--- config.mk ---
export PLATFORM = ihp-sg13g2
export DESIGN_NAME = spi_xfer_arbiter
export DESIGN_NICKNAME = d
export VERILOG_FILES = /design/src/rtl/spi_xfer_arbiter.sv
export SDC_FILE = /design/constraint.sdc
export NUM_CORES = 1
export LEC_CHECK = 0
export ABC_AREA = 1
export BUFFER_PORTS_ARGS = -buffer_cell sg13g2_buf_2
export CAP_MARGIN = 15
export CORE_MARGIN = 25
export CORE_UTILIZATION = 53
export DETAILED_ROUTE_END_ITERATION = 16
export PLACE_DENSITY_LB_ADDON = 0.2
export SYNTH_ARGS = -nofsm -noshare
export SYNTH_HDL_FRONTEND = slang
export SYNTH_SLANG_ARGS = --single-unit
--- constraint.sdc ---
create_clock -name clk -period 1.2 [get_ports clk]
set_input_delay 0.12 -clock clk [delete_from_list [all_inputs] [get_ports clk]]
set_output_delay 0.12 -clock clk [all_outputs]
set_load 0.05 [all_outputs]
--- src/rtl/spi_xfer_arbiter.sv ---
// Round-robin arbiter that shares one SPI master engine between N_REQ requesters.
// It enforces an idle gap between frames and aborts transfers the engine never finishes.
module spi_xfer_arbiter #(
   parameter int N_REQ          = 2,
   parameter int WIDTH          = 13,
   parameter int GAP_CYCLES     = 27,
   parameter int TIMEOUT_CYCLES = 65535
) (
   input  logic                   clk,
   input  logic                   rst,
   input  logic [N_REQ-1:0]       req,
   input  logic [N_REQ*WIDTH-1:0] req_dat,
   output logic [N_REQ-1:0]       gnt,
   output logic [N_REQ-1:0]       ack,
   output logic                   err,
   output logic [WIDTH-1:0]       rsp_dat,
   output logic                   busy,
   output logic                   spi_start,
   output logic [WIDTH-1:0]       spi_tx,
   input  logic                   spi_done,
   input  logic [WIDTH-1:0]       spi_rx
);

   localparam int IW = (N_REQ > 1) ? $clog2(N_REQ) : 1;
   localparam int TW = $clog2(TIMEOUT_CYCLES + 1);
   localparam int GW = (GAP_CYCLES > 0) ? $clog2(GAP_CYCLES + 1) : 1;

   localparam logic [TW-1:0]    TIMER_LAST = TW'(TIMEOUT_CYCLES - 1);
   localparam logic [TW-1:0]    TIMER_ONE  = TW'(1);
   localparam logic [GW-1:0]    GAP_LOAD   = GW'(GAP_CYCLES);
   localparam logic [GW-1:0]    GAP_ONE    = GW'(1);
   localparam logic [IW-1:0]    LAST_RST   = IW'(N_REQ - 1);
   localparam logic [N_REQ-1:0] ONE_HOT0   = {{(N_REQ-1){1'b0}}, 1'b1};

   typedef enum logic [1:0] {
      ST_IDLE = 2'd0,
      ST_WAIT = 2'd1,
      ST_GAP  = 2'd2
   } state_t;

   state_t            state_r, state_nxt;
   logic [N_REQ-1:0]  gnt_r, gnt_nxt;
   logic [N_REQ-1:0]  ack_r, ack_nxt;
   logic              err_r, err_nxt;
   logic [WIDTH-1:0]  rsp_r, rsp_nxt;
   logic              busy_r, busy_nxt;
   logic              start_r, start_nxt;
   logic [WIDTH-1:0]  tx_r, tx_nxt;
   logic [TW-1:0]     timer_r, timer_nxt;
   logic [GW-1:0]     gap_r, gap_nxt;
   logic [IW-1:0]     last_r, last_nxt;
   logic [IW-1:0]     idx_r, idx_nxt;
   logic [IW-1:0]     pick_s;
   logic              xfer_end_s;

   // First requester at or after last+1 (mod N_REQ); only meaningful when r != 0.
   function automatic logic [IW-1:0] rr_pick(input logic [N_REQ-1:0] r, input logic [IW-1:0] last);
      logic [IW-1:0] sel;
      logic          found;
      int            j;
      sel   = last;
      found = 1'b0;
      for (int i = 1; i <= N_REQ; i++) begin
         j = (int'(last) + i) % N_REQ;
         if (!found && r[j]) begin
            sel   = IW'(j);
            found = 1'b1;
         end else begin
            found = found;
         end
      end
      return sel;
   endfunction

   assign pick_s = rr_pick(req, last_r);

   // Next-state and next-output logic for the IDLE -> WAIT -> GAP cycle.
   always_comb begin
      state_nxt  = state_r;
      gnt_nxt    = gnt_r;
      ack_nxt    = '0;
      err_nxt    = 1'b0;
      rsp_nxt    = rsp_r;
      busy_nxt   = busy_r;
      start_nxt  = 1'b0;
      tx_nxt     = tx_r;
      timer_nxt  = timer_r;
      gap_nxt    = gap_r;
      last_nxt   = last_r;
      idx_nxt    = idx_r;
      xfer_end_s = 1'b0;
      case (state_r)
         ST_IDLE: begin
            if (|req) begin
               idx_nxt   = pick_s;
               gnt_nxt   = ONE_HOT0 << pick_s;
               tx_nxt    = req_dat[int'(pick_s)*WIDTH +: WIDTH];
               start_nxt = 1'b1;
               busy_nxt  = 1'b1;
               timer_nxt = '0;
               state_nxt = ST_WAIT;
            end else begin
               state_nxt = ST_IDLE;
            end
         end
         ST_WAIT: begin
            // Done is checked first so a completion on the timeout cycle is not an error.
            if (spi_done) begin
               rsp_nxt    = spi_rx;
               err_nxt    = 1'b0;
               xfer_end_s = 1'b1;
            end else if (timer_r == TIMER_LAST) begin
               rsp_nxt    = '0;
               err_nxt    = 1'b1;
               xfer_end_s = 1'b1;
            end else begin
               timer_nxt = timer_r + TIMER_ONE;
            end
            if (xfer_end_s) begin
               ack_nxt  = ONE_HOT0 << idx_r;
               gnt_nxt  = '0;
               last_nxt = idx_r;
               if (GAP_CYCLES == 0) begin
                  state_nxt = ST_IDLE;
                  busy_nxt  = 1'b0;
               end else begin
                  state_nxt = ST_GAP;
                  gap_nxt   = GAP_LOAD;
               end
            end else begin
               state_nxt = ST_WAIT;
            end
         end
         ST_GAP: begin
            if (gap_r == GAP_ONE) begin
               state_nxt = ST_IDLE;
               busy_nxt  = 1'b0;
               gap_nxt   = '0;
            end else begin
               gap_nxt = gap_r - GAP_ONE;
            end
         end
         default: begin
            state_nxt = ST_IDLE;
            gnt_nxt   = '0;
            busy_nxt  = 1'b0;
         end
      endcase
   end

   // State and datapath registers with synchronous reset.
   always_ff @(posedge clk) begin
      if (rst) begin
         state_r <= ST_IDLE;
         gnt_r   <= '0;
         ack_r   <= '0;
         err_r   <= 1'b0;
         rsp_r   <= '0;
         busy_r  <= 1'b0;
         start_r <= 1'b0;
         tx_r    <= '0;
         timer_r <= '0;
         gap_r   <= '0;
         last_r  <= LAST_RST;
         idx_r   <= '0;
      end else begin
         state_r <= state_nxt;
         gnt_r   <= gnt_nxt;
         ack_r   <= ack_nxt;
         err_r   <= err_nxt;
         rsp_r   <= rsp_nxt;
         busy_r  <= busy_nxt;
         start_r <= start_nxt;
         tx_r    <= tx_nxt;
         timer_r <= timer_nxt;
         gap_r   <= gap_nxt;
         last_r  <= last_nxt;
         idx_r   <= idx_nxt;
      end
   end

   assign gnt       = gnt_r;
   assign ack       = ack_r;
   assign err       = err_r;
   assign rsp_dat   = rsp_r;
   assign busy      = busy_r;
   assign spi_start = start_r;
   assign spi_tx    = tx_r;

endmodule

Word-level counts from Yosys, hierarchy flattened
Index checks and enable logic that the tools add are counted.
{"block": "totals", "wordCells": 86, "reg_bits": 58, "inputBits": 44, "out_inout_bits": 33}
{"block": "classes", "shift": 3, "reduce_logical": 17, "multipliers": 1, "addsub": 4, "magnitude_cmp": 2, "muxes": 32, "bitwise_logic": 6, "n_eq_ne": 9}
{"cell": "$mux W16", "count": 3}
{"cell": "$pmux W16 S2", "count": 1}
{"cell": "$mux W13", "count": 2}
{"cell": "$shiftx A26 B6 Y13", "count": 1}
{"cell": "$add A16 B1 Y16 const B", "count": 1}
{"cell": "$eq A16 B16 Y1 const B", "count": 1}
{"cell": "$mux W1", "count": 16}
{"cell": "$pmux W2 S3", "count": 2}
{"cell": "$mux W5", "count": 2}
{"cell": "$ne A2 B2 Y1 const B", "count": 5}
{"cell": "$pmux W5 S2", "count": 1}
{"cell": "$mux W2", "count": 4}
{"cell": "$reduce_and A2 Y1", "count": 4}
{"cell": "$lt A2 B3 Y1 const B", "count": 2}
{"cell": "$reduce_and A3 Y1", "count": 2}
{"cell": "$reduce_bool A2 Y1", "count": 3}
{"cell": "$reduce_or A3 Y1", "count": 2}
{"cell": "$eq A5 B1 Y1 const B", "count": 1}
{"cell": "$mul A1 B4 Y5 const B", "count": 1}
{"cell": "$sub A5 B1 Y5 const B", "count": 1}
{"cell": "$not A1 Y1", "count": 4}
{"cell": "$reduce_and A4 Y1", "count": 1}
{"cell": "$reduce_or A2 Y1", "count": 2}
{"cell": "$shl A1 B1 Y2 const A", "count": 2}
{"cell": "8 further kinds", "count": 10}

Depth between registers and ports, before layout
Gate-level depths: netlist of the first run.
{"block": "depth", "word_depth": 12, "ltp_mapped": 11, "ltp_nobuf": 10}

Worst setup path after synthesis of the first run
Ideal clock, no wire load.
{"block": "synth_timing", "kind": "register -> register", "from": "register timer_r[0]", "to": "register timer_r[13]", "synth_period_minus_slack_ps": 1063, "arrival_ps": 942, "n_path_buf": 0, "stages_incl_launch_ff": 8, "slack_ps": 137, "t_required_ps": 1079, "setup_ps": 121, "cell_sequence": "dfrbpq_1 nand3_1 nor2_2 nand3_1 inv_1 nand2_1 a21o_1 a21oi_2"}
{"block": "synth_between", "elab_chain_len": 4, "word_cells_on_any_way": 7, "cone_classes": "add/sub: 1; eq/ne: 2; mux: 3; reduce/logical: 1"}
{"element": "start: declaration", "line_no": "49", "source": "logic [TW-1:0] timer_r, timer_nxt;"}
{"element": "start signal: assignment", "line_no": "175", "source": "timer_r <= timer_nxt;"}
{"element": "$add A16 B1 Y16", "line_no": "117", "source": "timer_nxt = timer_r + TIMER_ONE;"}
{"element": "$mux W16", "line_no": "112", "source": "end else if (timer_r == TIMER_LAST) begin"}
{"element": "$mux W16", "line_no": "108", "source": "if (spi_done) begin"}
{"element": "$pmux W16 S2", "line_no": "92", "source": "case (state_r)"}
Several ways; a longest one is shown, not always the timed one. The select of a mux whose other input is x is not followed.
A chain may end at the register's enable or synchronous reset.

Final worst setup path of the first run
{"block": "layout_timing", "from": "register state_r[0]", "to": "register tx_r[9] (netlist: spi_tx[9])"}
{"block": "layout_between", "elab_chain_len": 2}
{"element": "start: declaration", "line_no": "41", "source": "state_t state_r, state_nxt;"}
{"element": "start signal: assignment", "line_no": "167", "source": "state_r <= state_nxt;"}
{"element": "$logic_not A2 Y1", "line_no": "92"}
{"element": "$reduce_and A2 Y1 (no source line)"}
{"element": "end signal: assignment", "line_no": "174", "source": "tx_r <= tx_nxt;"}
{"element": "end: declaration", "line_no": "48", "source": "logic [WIDTH-1:0] tx_r, tx_nxt;"}
Every way passes these cells.

==> impl_metrics.py, run 1 <==
metrics = {
    "flow_run": {
        "maxCapViolations": 0,
    },
    "clock_network": {
        "clock_sinks": 58,
        "clock_latency_ns": 0.32,
        "cts_tree": "done",
        "htreeDepth": 4,
        "cts_buffers": 17,
        "clock_tree.root_cell": "buf_4",
        "cts_max_path_buffers": 2,
        "path_clk_slew_ns": 0.03,
    },
    "worst_setup_path": {
        "cp.required_ns": 1.39,
        "start_kind": "register",
        "cp_max_fo": 8,
        "r2r-start": "state_r[0]",
        "cp.arrival_ns": 1.35,
        "r2r_end": "spi_tx[9]",
        "critPathKind": "reg -> reg",
        "reg2regPathDepth": 6,
        "end_kind": "register",
        "reg2reg_slack_ns": 0.04,
    },
    "sta": {
        "slew_headroom_pct": 88.3,
        "fin_crit_ns": 1.16,
        "setup_viol_count_final": 0,
        "worst_pin_slew_ns": 0.294,
        "timing.final.crit_share_pct": 96.5,
        "drv_fanout": 1,
        "drv_slew": 0,
        "fin_setup_tns_ns": 0,
        "fmax_ghz": 0.863,
        "finClkSkew_ns": 0.00315,
        "hold_violations": 0,
        "hold_ws_ns": 0.0212,
        "rsz0062_at_grt": "true",
    },
    "synth": {
        "ys_seq_area_share_pct": 55.1,
        "synth_cell_types": 25,
        "syn-cell-area_um2": 5160,
        "yosys_register_bits": 58,
        "synthCells": 342,
        "avgSynthCellArea_um2": 15.1,
        "yosys_warnings": 1,
    },
    "floorplanning": {
        "n_tap_cell": 0,
        "fp.dieArea_um2": 22100,
        "fp.dieH_um": 149,
        "std_cell_rows": 25,
        "io-pin-count": 77,
        "initial_core_util_pct": 55.7,
        "core_um2": 9250,
        "die_x_um": 149,
    },
    "cells_and_area": {
        "fillerInstances": 369,
        "drive_gt1_share_pct": 22.6,
        "num-nets-final": 593,
        "final_core_util_pct": 79.7,
        "syn_to_final_growth_pct": 43.0,
        "n_antenna_cell": 0,
    },
    "global_route": {
        "grtUsageTotal_pct": 7.66,
        "grt_pass1_vias": 2865,
        "overflow": 0,
        "antenna_found_initial": 0,
        "grt_max_degree": 17,
        "grt_pass1_wl_mm": 18.6,
    },
    "routing": {
        "wirelength_metal2_mm": 6.34,
        "postRouteAntennaNets": 0,
        "drtPass1Iterations": 4,
        "wl_per_cell_um": 22.3,
        "vias": 2922,
        "wl_metal3_mm": 5.27,
        "drc": 0,
        "viasPerCell": 5.28,
        "drtIter0Drc": 270,
        "metal4_length_um": 733,
        "drt_wl_total_mm": 12.3,
    },
    "power_and_ir_drop": {
        "irDropWorstVdd_mv": 6.97,
        "power_uw": 5080,
        "power_density_nw_per_um2": 689,
        "cellLeakagePower_uw": 0.174,
    },
    "worst_hold_path": {
        "hold_path_end": "spi_tx[7]",
        "hold_depth": 3,
        "hold_class": "in -> reg",
        "min_from": "req_dat[7]",
    },
    "place": {
        "gp_congestion": 0.554,
        "portBuffers": 76,
        "dp_hpwl_mm": 8.73,
    },
    "status": {
        "violations": "fanout limit",
        "outcome": "finished, violations left",
    },
}
==> logic make-up (layout without fill, tap and decap cells) <==
kind of cell | Yosys count | after routing | synth area share [%]
flip-flops | 58 | 58 | 55.1
other | 1 | 58 | 0.141
AO/OA/AOI/OAI | 79 | 79 | 14.1
buffers and inverters | 49 | 203 | 6.09
AND/OR/NAND/NOR | 155 | 155 | 24.6
==> worst max-delay path by stage <==
| stage | cells after the start | startpoint | end | slack, ns |
|---|---|---|---|---|
| after floorplan | 7 | timer_r[0] | timer_r[13] | 0.14 |
| after global placement | 9 | timer_r[13] | timer_r[3] | 0.06 |
| after detailed placement | 9 | timer_r[9] | timer_r[15] | 0.01 |
| after CTS | 9 | timer_r[9] | timer_r[1] | 0.004 |
| after global routing | 6 | state_r[0] | spi_tx[6] | -0.05 |
| final | 6 | state_r[0] | spi_tx[9] | 0.04 |
==> flip-flops by register name, indices dropped and copies added (netlist names) <==
name and flops:
ack 2, busy 1, err 1, gap_r 5, gnt 2, idx_r 1, last_r 1, rsp_dat 13
spi_start 1, spi_tx 13, state_r 2, timer_r 16
==> synthesized netlist by cell type <==
cell type,n,area [um^2]
nand2_1,72,523
dfrbpq_1,58,2840
o21ai_1,51,463
inv_1,38,207
nor2_1,33,240
a21oi_1,26,236
nand3_1,18,163
nand2b_1,8,72.6
buf_1,6,43.5
nand4_1,4,43.5
nor3_1,4,36.3
nand2_2,3,32.7
nor2_2,3,32.7
nor2b_1,3,27.2
nor3_2,3,49.0
buf_2,2,18.1
nand3b_1,2,25.4
a21o_1,1,12.7
a21oi_2,1,14.5
and3_1,1,12.7
buf_4,1,14.5
buf_8,1,23.6
inv_2,1,7.26
nor4_1,1,10.9
tiehi,1,7.26
==> layout make-up <==
cell class | count | area [um^2] | area share (%)
Sequential cell | 58 | 2850 | 38.6
Clock inverter | 6 | 32.7 | 0.443
Clock buffer | 17 | 392 | 5.31
Multi-Input combinational cell | 234 | 2000 | 27.2
Timing Repair Buffer | 141 | 1460 | 19.8
Tie cell | 58 | 421 | 5.71
Inverter | 39 | 218 | 2.95
==> routing by layer <==
layer   share of wire (%)  up-vias  track usage (%)
Metal1                  -     1520                -
Metal2                 51     1280             19.7
Metal3                 43      119             11.8
Metal4                5.9        3                0
Metal5              0.089        -                0
==> where the power goes <==
| group | total [uW] | internal, uW | switching [uW] |
|---|---|---|---|
| sequential | 2820 | 2770 | 50.8 |
| clock | 1580 | 1020 | 562 |
| combinational | 677 | 247 | 430 |
==> critical path, cell delays in order (launching register included) <==
cell,delay (ns)
dfrbpq_1,0.20
nor2_1,0.14
o21ai_1,0.20
nor2_1,0.16
buf_2,0.16
o21ai_1,0.07
o21ai_1,0.09
==> placed cells by master (no fill, tap or decap), drive strengths merged <==
| cell | count |
|---|---|
| buf | 134 |
| nor2 | 36 |
| dfrbpq | 58 |
| nor3 | 7 |
| nand2 | 75 |
| nand2b | 8 |
| nand3b | 2 |
| and3 | 1 |
| nand4 | 4 |
| a21oi | 27 |
| inv | 45 |
| nand3 | 18 |
| dlygate4sd3 | 24 |
| a21o | 1 |
| o21ai | 51 |
| nor2b | 3 |
| tiehi | 58 |
| nor4 | 1 |
==> through the flow <==
step	instances	area, um^2	setup slack (ns)
after floorplan	399	5570	0.137
after global placement	492	6390	0.0613
after detailed placement	492	6390	0.0115
after CTS	538	7190	0.00391
after global routing	553	7380	-0.0486
final	553	7380	0.0419
==> timing repair <==
action | 4_1_cts | 5_1_grt
endpoints found under the setup margin | 0 | 39
setup buffers | 0 | 14
gates resized for setup | 0 | 14
hold buffers | 23 | 1
hold endpoints to repair | 24 | 1
No activity file was read; power rests on OpenSTA's default activity.
==> inputs of run 2 (changes only) <==
--- a/config.mk
+++ b/config.mk
@@ -8,10 +8,12 @@
 export ABC_AREA = 1
 export BUFFER_PORTS_ARGS = -buffer_cell sg13g2_buf_2
 export CAP_MARGIN = 15
+export CORE_ASPECT_RATIO = 1.2
 export CORE_MARGIN = 25
 export CORE_UTILIZATION = 53
 export DETAILED_ROUTE_END_ITERATION = 16
 export PLACE_DENSITY_LB_ADDON = 0.2
+export SKIP_CTS_REPAIR_TIMING = 1
 export SYNTH_ARGS = -nofsm -noshare
 export SYNTH_HDL_FRONTEND = slang
 export SYNTH_SLANG_ARGS = --single-unit
==> run 2 against run 1 <==
Against the previous run: the run still ends with fanout limit unresolved; non-clock buffer count down 4; utilization down 2.5 points; fmax up 1.8%; die area up 0.19%; largest power group unchanged.
==> impl_metrics.py, run 2 (same netlist as run 1, synthesis figures left out) <==
metrics = {
    "sta": {
        "drv_fanout": 1,
        "timing.final.crit_share_pct": 94.8,
        "worst_pin_slew_ns": 0.285,
        "fmax_ghz": 0.879,
        "fin_setup_tns_ns": 0,
        "finClkSkew_ns": 0.00598,
        "setup_viol_count_final": 0,
        "hold_violations": 0,
        "fin_crit_ns": 1.14,
        "slew_headroom_pct": 88.7,
        "drv_slew": 0,
    },
    "cells_and_area": {
        "drive_gt1_share_pct": 22.6,
        "syn_to_final_growth_pct": 41.4,
        "final_common_cell": "buf_2",
        "largest_reg_flops": 16,
        "max_flop_register": "timer_r",
        "num-nets-final": 589,
        "n_antenna_cell": 0,
        "final_cell_mix": "86 x buf_2, 69 x nand2_1, 58 x tiehi",
        "final_cells": 549,
    },
    "floorplanning": {
        "std_cell_rows": 28,
        "n_tap_cell": 0,
        "initial_core_util_pct": 54.6,
        "io-pin-count": 77,
        "fp.dieArea_um2": 22100,
        "die_x_um": 140,
        "fp.dieH_um": 158,
        "core_um2": 9450,
    },
    "worst_setup_path": {
        "cp.arrival_ns": 1.33,
        "cp_max_fo": 5,
        "cp.required_ns": 1.40,
        "crit_slowest_cell": "dfrbpq_1",
        "max_stage_delay_ns": 0.22,
        "crit_top_cell": "nand3_1",
        "critPathKind": "reg -> reg",
        "end_kind": "register",
        "path_cells": "nand2_2, nor2_2, nor2b_1, nand3_1, buf_2, nand3_1, nor2_1, nor3_2",
        "start_kind": "register",
    },
    "clock_network": {
        "cts_tree": "done",
        "path_clk_slew_ns": 0.03,
        "clock_tree.root_cell": "buf_4",
        "cts_max_path_buffers": 2,
        "clock_sinks": 58,
        "clock_latency_ns": 0.33,
        "cts_buffers": 17,
        "htreeDepth": 4,
    },
    "routing": {
        "drt_wl_total_mm": 11.7,
        "drtPass1Iterations": 5,
        "vias": 2815,
        "drtIter0Drc": 225,
        "drc": 0,
        "viasPerCell": 5.13,
        "wl_per_cell_um": 21.3,
        "postRouteAntennaNets": 0,
    },
    "global_route": {
        "grt_max_degree": 17,
        "grtUsageTotal_pct": 6.82,
        "grt_pass1_vias": 2691,
        "grt_pass1_wl_mm": 16.6,
        "antenna_found_initial": 0,
        "overflow": 0,
    },
    "status": {
        "violations": "fanout limit",
        "outcome": "finished, violations left",
    },
    "power_and_ir_drop": {
        "cellLeakagePower_uw": 0.183,
        "power_density_nw_per_um2": 691,
        "irDropWorstVdd_mv": 5.95,
    },
    "place": {
        "gp_congestion": 0.562,
        "portBuffers": 76,
        "dp_hpwl_mm": 8.53,
        "place_inst": 494,
    },
    "worst_hold_path": {
        "hold_class": "in -> reg",
    },
    "flow_run": {
        "maxCapViolations": 0,
    },
}
==> run 2: path summary, 6_finish.rpt <==
path	startpoint	slack [ns]	endpoint	cells past startpoint
hold reg to reg	idx_r	0.29	ack[0]	1
setup / recovery	timer_r[4]	0.06	gap_r[4]	8
hold / removal	req_dat[10]	0.008	spi_tx[10]	3
setup reg to reg	timer_r[4]	0.06	gap_r[4]	8
==> run 2: per-layer routing <==
layer,up-vias,wire length [um],GRT usage [%]
Metal2,1231,6710,17.7
Metal1,1515,-,-
Metal4,4,289,0
Metal5,-,20,0
Metal3,65,4700,10.5
==> run 2: power by group <==
| group | internal, uW | switching (uW) |
|---|---|---|
| sequential | 2770 | 47.5 |
| clock | 1020 | 557 |
| combinational | 228 | 416 |
==> run 2: layout make-up <==
type | instances | area, um^2
Fill cell | 416 | 2160
Sequential cell | 58 | 2850
Clock inverter | 6 | 32.7
Inverter | 39 | 214
Multi-Input combinational cell | 234 | 2010
Clock buffer | 17 | 392
Timing Repair Buffer | 137 | 1370
Tie cell | 58 | 421
==> run 2: stage by stage <==
step | area (um^2) | hold slack [ns] | setup slack [ns] | utilization, % | power (uW)
finish | 7290 | 0.00807 | 0.0626 | 77.2 | 5040
global route | 7290 | 0.000668 | -0.0110 | 77.2 | 5240
CTS | 6820 | -0.0584 | -0.00470 | 72.1 | 5000
detailed placement | 6390 | 0.276 | 0.0159 | 67.6 | 3420
global placement | 6390 | 0.275 | 0.0331 | 67.6 | 3410
floorplan | 5570 | 0.181 | 0.137 | - | 3210
==> run 2: worst max-delay path: cells and delay by family, from the launching register on <==
family,cells,cell delay (ns)
AND/OR/NAND/NOR,7,0.68
flip-flops,1,0.22
buffers and inverters,1,0.12
